[config.mk]
export PLATFORM = asap7
export DESIGN_NAME = wdt_timeout_ctrl
export DESIGN_NICKNAME = d
export VERILOG_FILES = /design/src/rtl/wdt_pkg.sv /design/src/rtl/wdt_rst_pulse.sv /design/src/rtl/wdt_timeout_ctrl.sv
export SDC_FILE = /design/constraint.sdc
export NUM_CORES = 1
export LEC_CHECK = 0
export ABC_AREA = 1
export BUFFER_PORTS_ARGS = -buffer_cell BUFx2_ASAP7_75t_R
export CAP_MARGIN = 20
export CORE_ASPECT_RATIO = 0.75
export CORE_MARGIN = 1
export CORE_UTILIZATION = 61
export CORNER = BC
export CTS_BUF_LIST = BUFx16f_ASAP7_75t_R
export DETAILED_ROUTE_END_ITERATION = 10
export PLACE_DENSITY = 0.86
export SLEW_MARGIN = 15
export SYNTH_ARGS = -nofsm -noshare
export SYNTH_HDL_FRONTEND = slang
export SYNTH_SLANG_ARGS = --single-unit
[constraint.sdc]
# times in ps, capacitances in fF
create_clock -name pclk -period 635 [get_ports pclk]
set_input_delay 31.75 -clock pclk [delete_from_list [all_inputs] [get_ports pclk]]
set_output_delay 31.75 -clock pclk [all_outputs]
set_load 0.5 [all_outputs]
[src/rtl/wdt_pkg.sv]
// Shared types and helpers for the watchdog timeout controller.
package wdt_pkg;

  typedef enum logic [1:0] {
    IDLE  = 2'd0,
    COUNT = 2'd1,
    INTR  = 2'd2,
    RESET = 2'd3
  } wdt_state_e;

  localparam int RPL_W = 3;

  // Pulse length minus one for a code: 2^(code+1)-1, i.e. 1, 3, ..., 255.
  function automatic logic [7:0] rpl_to_len(input logic [RPL_W-1:0] code);
    logic [8:0] n;
    n = 9'd2 << code;
    return 8'(n - 9'd1);
  endfunction

endpackage

[src/rtl/wdt_rst_pulse.sv]
// Reset pulse generator: holds pulse high for 2^(code+1) cycles once started.
module wdt_rst_pulse
  import wdt_pkg::*;
(
  input  logic             pclk,
  input  logic             rst,
  input  logic             start,
  input  logic [RPL_W-1:0] rpl_code,
  output logic             pulse,
  output logic             done
);

  logic [7:0] len_q;
  logic       load;

  assign load = start && !pulse;
  assign done = pulse && (len_q == 8'd0);

  always_ff @(posedge pclk) begin
    if (rst) begin
      pulse <= 1'b0;
    end else if (load) begin
      pulse <= 1'b1;
    end else if (done) begin
      pulse <= 1'b0;
    end
  end

  // The length is captured once at start, so later code changes cannot shorten the pulse.
  always_ff @(posedge pclk) begin
    if (load) begin
      len_q <= rpl_to_len(rpl_code);
    end else if (pulse && (len_q != 8'd0)) begin
      len_q <= len_q - 8'd1;
    end
  end

endmodule

[src/rtl/wdt_timeout_ctrl.sv]
// Watchdog down-counter and response FSM driving the interrupt and system reset pulse.
module wdt_timeout_ctrl
  import wdt_pkg::*;
#(
  parameter int unsigned CNT_W       = 32,
  parameter int unsigned HC_RPL      = 0,
  parameter int unsigned RPL_DEFAULT = 3
) (
  input  logic             pclk,
  input  logic             rst,
  input  logic             wdt_en,
  input  logic [CNT_W-1:0] top_val,
  input  logic             rmod,
  input  logic [RPL_W-1:0] rpl,
  input  logic             restart,
  input  logic             intr_clr,
  output logic             wdt_intr,
  output logic             wdt_rst,
  output logic [CNT_W-1:0] cnt
);

  wdt_state_e       state;
  wdt_state_e       state_nxt;
  logic [CNT_W-1:0] cnt_nxt;
  logic [CNT_W-1:0] cnt_dec;
  logic             intr_nxt;
  logic             pulse_start;
  logic             pulse_done;
  logic             timeout;
  logic [RPL_W-1:0] rpl_code;

  assign timeout  = (cnt == '0);
  assign cnt_dec  = cnt - CNT_W'(1);
  assign rpl_code = (HC_RPL != 0) ? RPL_W'(RPL_DEFAULT) : rpl;

  always_ff @(posedge pclk) begin
    if (rst) begin
      state    <= IDLE;
      cnt      <= '0;
      wdt_intr <= 1'b0;
    end else begin
      state    <= state_nxt;
      cnt      <= cnt_nxt;
      wdt_intr <= intr_nxt;
    end
  end

  always_comb begin
    state_nxt   = state;
    cnt_nxt     = cnt;
    intr_nxt    = wdt_intr;
    pulse_start = 1'b0;
    case (state)
      IDLE: begin
        cnt_nxt  = '0;
        intr_nxt = 1'b0;
        if (wdt_en) begin
          state_nxt = COUNT;
          cnt_nxt   = top_val;
        end
      end
      COUNT: begin
        if (!wdt_en) begin
          state_nxt = IDLE;
          cnt_nxt   = '0;
          intr_nxt  = 1'b0;
        end else if (restart) begin
          cnt_nxt = top_val;
        end else if (timeout) begin
          if (rmod) begin
            state_nxt = INTR;
            intr_nxt  = 1'b1;
            cnt_nxt   = top_val;
          end else begin
            state_nxt   = RESET;
            pulse_start = 1'b1;
          end
        end else begin
          cnt_nxt = cnt_dec;
        end
      end
      INTR: begin
        if (!wdt_en) begin
          state_nxt = IDLE;
          cnt_nxt   = '0;
          intr_nxt  = 1'b0;
        end else if (restart) begin
          state_nxt = COUNT;
          cnt_nxt   = top_val;
          intr_nxt  = 1'b0;
        end else if (intr_clr && timeout) begin
          // A clear racing a timeout is treated as a fresh first timeout.
          cnt_nxt = top_val;
        end else if (intr_clr) begin
          state_nxt = COUNT;
          intr_nxt  = 1'b0;
          cnt_nxt   = cnt_dec;
        end else if (timeout && wdt_intr) begin
          state_nxt   = RESET;
          pulse_start = 1'b1;
        end else begin
          cnt_nxt = cnt_dec;
        end
      end
      RESET: begin
        if (pulse_done) begin
          intr_nxt = 1'b0;
          if (wdt_en) begin
            state_nxt = COUNT;
            cnt_nxt   = top_val;
          end else begin
            state_nxt = IDLE;
            cnt_nxt   = '0;
          end
        end
      end
      default: begin
        state_nxt = IDLE;
        cnt_nxt   = '0;
        intr_nxt  = 1'b0;
      end
    endcase
  end

  wdt_rst_pulse u_pulse (
    .pclk     (pclk),
    .rst      (rst),
    .start    (pulse_start),
    .rpl_code (rpl_code),
    .pulse    (wdt_rst),
    .done     (pulse_done)
  );

endmodule

== After elaboration in Yosys (flattened, before gate mapping) ==
Index checks and enable logic that the tools add are counted.
Storage, ports and cells
  output and inout port bits: 34
  register bits: 44
Operators by class
  shifts and indexed selects: 1
  eq/ne operators: 13
  mux-type cells: 48
  reductions and logical operators: 15
  add/subtract/negate cells: 3
Operators with widths (count)
  two-way mux 32 bit: 11
  one-hot mux 32 bit (4 select lines): 1
  logical NOT 32 bit: 1
  subtractor 32 x 1 -> 32 bit, second input constant: 1
  two-way mux 1 bit: 21
  two-way mux 2 bit: 10
  two-way mux 8 bit: 2
  subtractor 8 x 1 -> 8 bit, second input constant: 2
  AND reduction 6 bit: 2
  inequality test 5 bit, second input constant: 2
  inequality test 3 bit, second input constant: 3
  logical NOT 8 bit: 1
  inequality test 4 bit, second input constant: 2
  one-hot mux 2 bit (4 select lines): 1
  nonzero test 8 bit: 1
  << shifter 2 x 3 -> 8 bit, first input constant: 1
  inequality test 6 bit, second input constant: 1
  logical AND 1 bit: 5
  == test 2 bit, second input constant: 2
  inequality test 2 bit, second input constant: 2
  one-hot mux 1 bit (4 select lines): 1
  nonzero test 2 bit: 2
  AND reduction 3 bit: 1
  == test 2 x 1 -> 1 bit, second input constant: 1
  other kinds (3): 3

== Logic depth before layout (Yosys ltp) ==
Gate-level depths: netlist of the first run.
  depth in word-level cells: 10
  mapped depth: 15

== Modules after synthesis ==
Synthesis of the first run repeated with hierarchy kept, for this count alone.
Second synthesis, totals
  cell total of the unflattened synthesis: 527
  area, all modules: 61.338 um2
Modules (own cells, without submodules)
  wdt_timeout_ctrl: area an instance 49.499 um2, cells an instance 428, instances 1, sequential area each 10.206 um2
  wdt_rst_pulse: area an instance 11.839 um2, cells an instance 99, instances 1, sequential area each 2.624 um2

== Worst setup path after synthesis of the first run ==
Ideal clock, no wire load.
  path type: flip-flop to flip-flop
  start point: register cnt[1]
  end point: register u_pulse.len_q[4]
  data arrival time: 259.9 ps
  cell stages (with the launch flop): 15
  setup time: 15.2 ps
  slack: 359.8 ps
  clock period less this slack: 275.2 ps
  path buffers: 0
  data required time: 619.8 ps
  cells stage by stage: DFFHQNx1 -> NAND2x2 -> NOR2x2 -> NAND2x2 -> NOR2x2 -> NAND2x2 -> NOR2x1 -> NAND2x1 -> AOI21x1 -> NAND2x1 -> NAND2x1 -> NOR2x2 -> NAND2x2 -> XOR2x1 -> AOI21x1
Between the ends
  cells in the longest elaborated chain, start to end: 10
Ends and longest elaborated chain
  start: declaration: RTL line wdt_timeout_ctrl.sv:19  | output logic [CNT_W-1:0] cnt
  start signal: assignment: RTL line wdt_timeout_ctrl.sv:43  | cnt <= cnt_nxt;
  logical NOT 32 bit (*): RTL line wdt_timeout_ctrl.sv:32  | assign timeout = (cnt == '0);
  logical AND 1 bit: RTL line wdt_timeout_ctrl.sv:98  | end else if (timeout && wdt_intr) begin
  two-way mux 1 bit: RTL line wdt_timeout_ctrl.sv:98
  two-way mux 1 bit: RTL line wdt_timeout_ctrl.sv:94  | end else if (intr_clr) begin
  two-way mux 1 bit: RTL line wdt_timeout_ctrl.sv:91  | end else if (intr_clr && timeout) begin
  two-way mux 1 bit: RTL line wdt_timeout_ctrl.sv:87  | end else if (restart) begin
  two-way mux 1 bit: RTL line wdt_timeout_ctrl.sv:83  | if (!wdt_en) begin
  one-hot mux 1 bit (2 select lines) (*): RTL line wdt_timeout_ctrl.sv:53  | case (state)
  logical AND 1 bit (*): RTL line wdt_rst_pulse.sv:16  | assign load = start && !pulse;
  two-way mux 8 bit / nonzero test 2 bit (equally long branches)
  end signal: assignment: RTL line wdt_rst_pulse.sv:32  | len_q <= rpl_to_len(rpl_code);
  end signal: assignment: RTL line wdt_rst_pulse.sv:34  | len_q <= len_q - 8'd1;
  end: declaration: RTL line wdt_rst_pulse.sv:13  | logic [7:0] len_q;
Every way passes the cells marked *; elsewhere a longest branch is shown, timed or not.
A chain may end at the register's enable or synchronous reset.

== Final worst setup path of the first run ==
  start point: register cnt[9]
  end point: register cnt[0]
Between the ends
  cells in the longest elaborated chain, start to end: 6
Ends and longest elaborated chain (RTL line)
  logical NOT 32 bit (*): wdt_timeout_ctrl.sv:32
  logical AND 1 bit: wdt_timeout_ctrl.sv:91
  two-way mux 32 bit: wdt_timeout_ctrl.sv:91
  two-way mux 32 bit: wdt_timeout_ctrl.sv:87
  two-way mux 32 bit: wdt_timeout_ctrl.sv:83
  one-hot mux 32 bit (4 select lines): wdt_timeout_ctrl.sv:53
Marks and branches as above.

==> metrics.cfg, run 1 <==
[clock_tree]
cts_sinks = 44
cts_max_path_buffers = 2
numCtsBuffers = 5
root_buffer = BUFx16f
cts_tree = done
cts-resized-gates = 0
cts_hold_buf = 0
clk_latency_ps = 33
cts_setup_buffers = 0
htree_levels = 2
cts.clk_slew.worst_paths_ps = 10

[worst_hold_path]
min_path_cells = 3
min_from = top_val[4]
min_to = cnt[4]
hold_class = primary input to flip-flop

[synthesis]
netlist_area_um2 = 51.6
syn_avg_cell_area_um2 = 0.112
syn_inst = 462
ys_types = 35
ys.flop_type = DFFHQNx1
yosysWarnings = 1
ys_ff_latch = 44
syn-num-nets = 503
synth-seq-area-share_pct = 24.9
async_flop_share_pct = 0

[placement]
dp_hpwl_um = 883
io_buffer_count = 74
place_congestion = 0.590
place_inst = 577

[setup_path]
start_kind = flip-flop
critPathKind = flip-flop to flip-flop
rr_endpoint = cnt[0]
cp.arrival_ps = 429
r2r-start = cnt[9]
worstPathRequired_ps = 664
rrSetupSlack_ps = 235
worst-r2r-cell-count = 11
crit_path_end_kind = flip-flop
path_max_fanout = 29

[global_route]
grt_pass1_vias = 3937
grt-ovfl-total = 0
gr-max-usage-layer = M2
grt_pass1_wl_mm = 1.83
use_m3_pct = 21.8
grtUsagem4_pct = 3.52
use_m2_pct = 26.1
grtUsageTotal_pct = 11.3
grt_max_degree = 30

[cells_and_area]
layout.nets = 567
nFillCells = 435
num_antenna_cells = 0
drive_gt1_share_pct = 34.0
fin_cells = 584
layout_common_cells = INVx1, BUFx2, NAND2x1, AO21x1, DFFHQNx1
final_common_cell = INVx1
area_growth_pct = 15.1

[floorplanning]
start_util_pct = 62.3
fp.coreArea_um2 = 82.9
dieArea_um2 = 126
ios = 75
fp.dieH_um = 9.96
die_w_um = 12.6
core.rowCount = 29

[pwr]
max-vdd-ir-drop_mv = 6.42
powerDensity_nw_per_um2 = 13700
leakagePower_nw = 38.0

[detailed_routing]
drtPass1Iterations = 4
wl_per_cell_um = 1.95
drcViolationCount = 0
drt_iter0_drc = 61
totalWireLength_mm = 1.14
num_vias = 4205
ant_nets = 0
avgViaCountPerCell = 7.20

[timing]
slew_violations = 0
max_freq_ghz = 2.50
tns_ps = 0
clock_skew_ps = 2.81
tightestPinTransition_ps = 178
max-slew-margin-rel_pct = 44.5
hold_viol_final = 0
post-route-min-period_ps = 400
setup_violations = 0
rsz0062_at_grt = no
period_share_pct = 63.0

[job]
max-cap-violations = 0

[run_status]
outcome = completed

-- routing by layer --
layer	wire, µm	vias to the layer above
M1	-	1648
M5	50	0
M7	0	-
M2	431	2207
M6	0	0
M4	137	55
M3	522	295
-- critical path: stages (launching register included) --
cell	delay [ps]
DFFHQNx1	49
NAND2x2	18
NOR2x2	16
NAND2x2	14
NOR2x2	14
NAND2x2	19
NOR2x1	17
AOI22x1	30
AND2x2	50
INVx1	92
AO221x2	48
AND3x1	12
-- flip-flops by register name, indices dropped and copies added, names as in the netlist --
register       flops
cnt               32
u_pulse.len_q      8
state              2
u_pulse.pulse      1
wdt_intr           1
-- power by group --
group | internal (mW) | switching [mW] | total [mW]
combinational | 0.217 | 0.257 | 0.474
sequential | 0.167 | 0.0410 | 0.208
clock | 0.0863 | 0.0442 | 0.131
total | 0.471 | 0.342 | 0.813
-- metrics by stage --
stage          setup slack (ps)  util (%)  hold slack [ps]  cell area [µm²]  power (mW)
2_1_floorplan               360         -             32.3             51.6       0.612
3_3_place_gp                248      69.2             33.2             57.4       0.674
3_5_place_dp                241      69.2             35.1             57.4       0.680
4_1_cts                     242      71.6             16.9             59.4       0.810
5_1_grt                     226      71.6             16.5             59.4       0.837
6_report                    235      71.6             16.6             59.4       0.813
-- worst max-delay path by stage --
stage / start / to / slack [ps] / depth (start not counted)
after floorplan: cnt[1] / u_pulse.len_q[4] / 360 / 14
after global routing: cnt[9] / cnt[0] / 226 / 11
after CTS: cnt[14] / cnt[0] / 242 / 11
final: cnt[9] / cnt[0] / 235 / 11
after global placement: cnt[14] / cnt[0] / 248 / 11
after detailed placement: cnt[14] / cnt[0] / 241 / 11
-- layout make-up --
class / count / area (µm²) / share of cell area (%)
multi-input combinational: 316 / 33.7 / 56.8
sequential: 44 / 12.8 / 21.6
timing repair buffer: 74 / 5.39 / 9.09
inverter: 85 / 3.73 / 6.29
clock buffer: 6 / 1.92 / 3.24
tap: 58 / 1.69 / 2.85
clock inverter: 1 / 0.0583 / 0.0982
-- cell families (layout without fill, tap and decap cells) --
family | count (synthesis) | count (layout) | synth area share (%)
AO/OA/AOI/OAI | 137 | 137 | 29.8
flip-flops | 44 | 44 | 24.9
AND/OR/NAND/NOR | 163 | 163 | 30.5
XOR/XNOR | 16 | 16 | 5.03
buffers and inverters | 102 | 166 | 9.75
-- cells in the mapped netlist (5+ instances only) --
cell type,count,area (µm²)
NOR2x2,9,1.31
NAND2x1,53,4.64
AOI211x1,7,1.22
OAI21x1,9,1.05
INVx1,84,3.67
AND2x2,22,1.92
OA211x2,10,1.17
XOR2x2,14,2.25
AOI221x1,5,1.02
DFFHQNx1,44,12.8
BUFx2,13,0.948
NAND2x2,11,1.60
NOR2x1,29,2.54
OA21x2,28,2.86
AO21x1,49,4.29
AOI21x1,14,1.63
AO221x1,8,1.17
AND3x1,27,2.36
No activity file was read; power rests on OpenSTA's default activity.
==> inputs of run 2 (changes only) <==
--- a/config.mk
+++ b/config.mk
@@ -5,16 +5,16 @@
 export SDC_FILE = /design/constraint.sdc
 export NUM_CORES = 1
 export LEC_CHECK = 0
-export ABC_AREA = 1
+export ABC_AREA = 0
 export BUFFER_PORTS_ARGS = -buffer_cell BUFx2_ASAP7_75t_R
 export CAP_MARGIN = 20
 export CORE_ASPECT_RATIO = 0.75
 export CORE_MARGIN = 1
-export CORE_UTILIZATION = 61
+export CORE_UTILIZATION = 51
 export CORNER = BC
 export CTS_BUF_LIST = BUFx16f_ASAP7_75t_R
 export DETAILED_ROUTE_END_ITERATION = 10
-export PLACE_DENSITY = 0.86
+export PLACE_DENSITY = 0.77
 export SLEW_MARGIN = 15
 export SYNTH_ARGS = -nofsm -noshare
 export SYNTH_HDL_FRONTEND = slang
==> constraint.sdc (replaced) <==
# times in ps, capacitances in fF
create_clock -name pclk -period 335 [get_ports pclk]
set_input_delay 16.75 -clock pclk [delete_from_list [all_inputs] [get_ports pclk]]
set_output_delay 16.75 -clock pclk [all_outputs]
set_load 0.5 [all_outputs]
==> run 2 against run 1 <==
Against the previous run: clock skew decreased by 0.14 ps; synthesized cell count decreased by 9.7%; wire length increased by 5.8%; total power decreased by 20%; final cell count decreased by 7.5%; sequential cell count unchanged; clock power increased by 69%; combinational power decreased by 58%; synthesized area decreased by 1.9%; largest power group is now sequential cells.
==> metrics.cfg, run 2 <==
[timing]
max_freq_ghz = 3.34
rsz0062_at_grt = no
post-route-min-period_ps = 300
slew_violations = 0
hold_viol_final = 0
tns_ps = 0
hold_ws_ps = 4.63
setup_violations = 0
tightestPinTransition_ps = 145
clock_skew_ps = 2.67
max-slew-margin-rel_pct = 54.6
period_share_pct = 89.4

[setup_path]
start_kind = flip-flop
critPathLaunch = cnt[15]
path_max_fanout = 32
r2r-start = cnt[15]
worst-r2r-cell-count = 8
cp.arrival_ps = 323
rrSetupSlack_ps = 35
rr_endpoint = cnt[20]
critPathKind = flip-flop to flip-flop
crit_end = cnt[20]
worstPathRequired_ps = 358
crit_path_end_kind = flip-flop

[detailed_routing]
drt_iter0_drc = 136
totalWireLength_mm = 1.21
wl_per_cell_um = 2.24
drtPass1Iterations = 4
drcViolationCount = 0
avgViaCountPerCell = 8.23
ant_nets = 0
num_vias = 4443

[global_route]
grt_pass1_wl_mm = 1.90
grtUsageTotal_pct = 10.3
grt-ovfl-total = 0
grt_max_degree = 40
grt_pass1_vias = 3932

[synthesis]
ys_ff_latch = 44
syn-num-nets = 458
ys.flop_type = DFFHQNx1
synth_top_cell_area_share_pct = 25.4
ys_top_cells_by_area = DFFHQNx1, AND3x1, OA21x2
syn_inst = 417
synth_commonest_cells = AND3x1, DFFHQNx1, INVx1
yosysMostFrequentCell = AND3x1
ys_types = 40
synth_top_area_cell = DFFHQNx1
yosysWarnings = 1
netlist_area_um2 = 50.6
syn_avg_cell_area_um2 = 0.121
async_flop_share_pct = 0
synth-seq-area-share_pct = 25.4

[pwr]
max-vdd-ir-drop_mv = 3.82
powerDensity_nw_per_um2 = 11400
leakagePower_nw = 39.0

[placement]
place_congestion = 0.578
dp_hpwl_um = 891
place_inst = 532
io_buffer_count = 74

[clock_tree]
cts_hold_buf = 0
cts_tree = done
cts_max_path_buffers = 2
cts_sinks = 44
cts_setup_buffers = 0
cts.clk_slew.worst_paths_ps = 9
clk_latency_ps = 33
root_buffer = BUFx16f
numCtsBuffers = 5
htree_levels = 2
cts-resized-gates = 0

[floorplanning]
die_w_um = 13.5
ios = 75
fp.coreArea_um2 = 95.8
core.rowCount = 31
dieArea_um2 = 143
fp.dieH_um = 10.6
start_util_pct = 52.8

[cells_and_area]
top_register = cnt
area_growth_pct = 13.7
final_common_cell = BUFx2
reg.largest.list = cnt (32), u_pulse.len_q (8), state (2)
fin_cells = 540
layout_common_cells = BUFx2, AND3x1, DFFHQNx1, INVx1, OA21x2
num_antenna_cells = 0
multi_input_area_um2 = 33.5
seq_area_um2 = 12.8
final_util_pct = 60.1
drive_gt1_share_pct = 40.2
nFillCells = 518
largest_reg_flops = 32
layout.nets = 518

[job]
max-cap-violations = 0

[worst_hold_path]
hold_class = primary input to flip-flop

[run_status]
outcome = completed

-- run 2: worst max-delay path, cell delays in order (launching register included) --
cell      delay, ps
DFFHQNx1         52
AND4x1           44
NAND3x1          15
OR3x2            35
OA21x2           47
BUFx3            41
OA21x2           21
NOR2x1            7
OA21x2           17
-- run 2: worst min path at each step --
stage,from,end,slack (ps),cells after the start
2_1_floorplan,top_val[26],cnt[26],24,2
3_3_place_gp,rst,state[0],37,2
3_5_place_dp,rst,state[0],38,2
4_1_cts,rst,state[0],2,2
5_1_grt,rst,state[0],4,2
6_report,rst,state[0],5,2
-- run 2: layout make-up --
| class | instances | share of cell area, % |
|---|---|---|
| well taps | 62 | 3.14 |
| inverters | 42 | 3.22 |
| clock inverters | 3 | 0.304 |
| multi-input cells | 305 | 58.1 |
| repair buffers | 79 | 10.1 |
| flip-flops and latches | 44 | 22.3 |
| clock buffers | 5 | 2.79 |
-- run 2: per-stage QoR --
step	area [µm²]	total power [mW]	setup WS (ps)
after CTS	57.6	0.654	43.7
after detailed placement	55.8	0.436	42.2
after global routing	57.6	0.670	31.2
after floorplan	50.6	0.403	92.5
after global placement	55.8	0.433	43.8
final	57.6	0.654	35.4
-- run 2: layer usage --
layer	GRT usage, %	wire, µm	vias up
M3	18.3	520	382
M7	0	0	-
M6	0	0	0
M1	-	-	1675
M2	26.0	482	2336
M5	2.63	44	0
M4	3.17	159	50
-- run 2: report_power, final --
group          switching (mW)  leakage [nW]  internal [mW]  total [mW]
clock network          0.0820          1.73          0.139       0.221
logic                  0.0952          30.3          0.101       0.197
registers              0.0181          6.90          0.218       0.236
total                   0.195          39.0          0.459       0.654
-- run 2: kinds of logic after synthesis --
kind of cell | count (synthesis) | synth area share, %
AO/OA/AOI/OAI | 126 | 29.3
buffers and inverters | 68 | 8.53
flip-flops | 44 | 25.4
AND/OR/NAND/NOR | 159 | 30.5
XOR/XNOR | 20 | 6.37
==> inputs of run 3 (changes only) <==
--- a/config.mk
+++ b/config.mk
@@ -8,13 +8,13 @@
 export ABC_AREA = 0
 export BUFFER_PORTS_ARGS = -buffer_cell BUFx2_ASAP7_75t_R
 export CAP_MARGIN = 20
-export CORE_ASPECT_RATIO = 0.75
 export CORE_MARGIN = 1
 export CORE_UTILIZATION = 51
 export CORNER = BC
 export CTS_BUF_LIST = BUFx16f_ASAP7_75t_R
 export DETAILED_ROUTE_END_ITERATION = 10
 export PLACE_DENSITY = 0.77
+export SETUP_SLACK_MARGIN = 5.0
 export SLEW_MARGIN = 15
 export SYNTH_ARGS = -nofsm -noshare
 export SYNTH_HDL_FRONTEND = slang
==> run 3 against run 2 <==
Against the previous run: maximum frequency grew 5.3%; global-route usage decreased by 0.15 points; non-clock buffer count unchanged; wire length shrank 1.8%; clock-buffer cell count increased by 1; via count down 2.1%; sequential share of layout area is 0.21 points lower; cell area is 0.96% higher; combinational power is essentially flat; final cell count rose by 1.7%; core utilization rose by 0.43 points.
==> metrics.cfg, run 3 (synthesized netlist as in run 2, its figures left out) <==
[detailed_routing]
drtPass1Iterations = 6
wl_per_cell_um = 2.16
avgViaCountPerCell = 7.92
drcViolationCount = 0
drt_iter0_drc = 121
m4_length_um = 138
dr_wl_m3_um = 566
wl_m2_um = 426
num_vias = 4349
ant_nets = 0
totalWireLength_mm = 1.19

[placement]
io_buffer_count = 74
place_congestion = 0.580
place_inst = 542
dp_hpwl_um = 871

[global_route]
grtUsageTotal_pct = 10.1
grt-ovfl-total = 0
grt_pass1_vias = 4053
grt_max_degree = 40
grt_pass1_wl_mm = 1.86

[timing]
period_share_pct = 85.0
max_freq_ghz = 3.51
tns_ps = 0
clock_skew_ps = 3.31
rsz0062_at_grt = no
setup_violations = 0
hold_ws_ps = 2.07
max-slew-margin-rel_pct = 54.2
slew_violations = 0
hold_viol_final = 0
post-route-min-period_ps = 285
tightestPinTransition_ps = 147

[clock_tree]
numCtsBuffers = 5
cts_setup_buffers = 0
cts_sinks = 44
cts.clk_slew.worst_paths_ps = 10
cts_max_path_buffers = 2
cts_hold_buf = 0
cts-resized-gates = 0
root_buffer = BUFx16f
htree_levels = 2
cts_tree = done
clk_latency_ps = 34

[pwr]
powerDensity_nw_per_um2 = 11700
max-vdd-ir-drop_mv = 4.20
leakagePower_nw = 39.4

[job]
max-cap-violations = 0

[run_status]
outcome = completed

[setup_path]
start_kind = flip-flop
path_max_fanout = 29
rr_endpoint = cnt[20]
crit_path_end_kind = flip-flop
worstPathRequired_ps = 358
crit_path_cell_trace = AND4x1 -> NAND3x1 -> OR3x2 -> OA21x2 -> BUFx3 -> OA21x2 -> NOR2x1 -> OA21x2
worst-r2r-cell-count = 8
worst_path_max_delay_cell = DFFHQNx1
crit_buf_inv = 1
crit_cells = 8
crit_end = cnt[20]
critPathKind = flip-flop to flip-flop
worst_path_most_repeated_cell = OA21x2
crit_family = simple AND/OR/NAND/NOR gates
cp.arrival_ps = 308
critPathLaunch = cnt[15]
rrSetupSlack_ps = 50
cpPeakStageDelay_ps = 52
r2r-start = cnt[15]

[floorplanning]
fp.dieH_um = 12.0
fp.coreArea_um2 = 96.1
core.rowCount = 36
die_w_um = 12.0
start_util_pct = 52.7
ios = 75
dieArea_um2 = 143

[worst_hold_path]
hold_class = primary input to flip-flop
min_from = rst

[cells_and_area]
drive_gt1_share_pct = 40.3
nFillCells = 542
layout_common_cells = BUFx2, AND3x1, DFFHQNx1, INVx1, OA21x2
layout.nets = 518
num_antenna_cells = 0
area_growth_pct = 14.8
final_common_cell = BUFx2
largest_reg_flops = 32
fin_cells = 549
top_register = cnt
reg.largest.list = cnt (32), u_pulse.len_q (8), state (2)

==> run 3: cell types whose count changed in the layout (fill, tap and decap cells not counted), sizes merged <==
cell | previous run | this run
INV | 45 | 43
BUF | 84 | 85
==> run 3: layout make-up <==
class | instances | area [µm²] | share of cell area (%)
Clock inverter | 1 | 0.0583 | 0.100
Clock buffer | 6 | 1.92 | 3.31
Tap cell | 72 | 2.10 | 3.61
Sequential cell | 44 | 12.8 | 22.1
Multi-Input combinational cell | 305 | 33.5 | 57.6
Inverter | 42 | 1.85 | 3.19
Timing Repair Buffer | 79 | 5.89 | 10.1
==> run 3: worst min-delay path by stage <==
stage / endpoint / slack, ps / cells after the start
after floorplan: cnt[26] / 24 / 2
after global placement: cnt[22] / 37 / 2
after detailed placement: cnt[23] / 37 / 2
after CTS: cnt[23] / 2 / 2
after global routing: cnt[22] / 3 / 2
final: cnt[23] / 2 / 2
==> run 3: power breakdown <==
part           switching (mW)  internal (mW)
logic                  0.0932          0.101
registers              0.0192          0.218
clock network          0.0827          0.164
==> run 3: metrics by stage <==
step           setup WS, ps  util, %  area [µm²]  power [mW]
5_1_grt                38.2     60.5        58.1       0.693
2_1_floorplan          92.5        -        50.6       0.403
6_report               50.3     60.5        58.1       0.678
3_5_place_dp           46.7     58.4        56.1       0.434
4_1_cts                48.9     60.5        58.1       0.678
3_3_place_gp           50.4     58.4        56.1       0.432
==> run 3: metal layers <==
metal  global-route usage [%]  part of all wire (%)
M7                          0                     0
M3                       20.3                    48
M4                       3.31                    12
M2                       22.4                    36
M5                       3.45                   4.5
M6                          0                     0
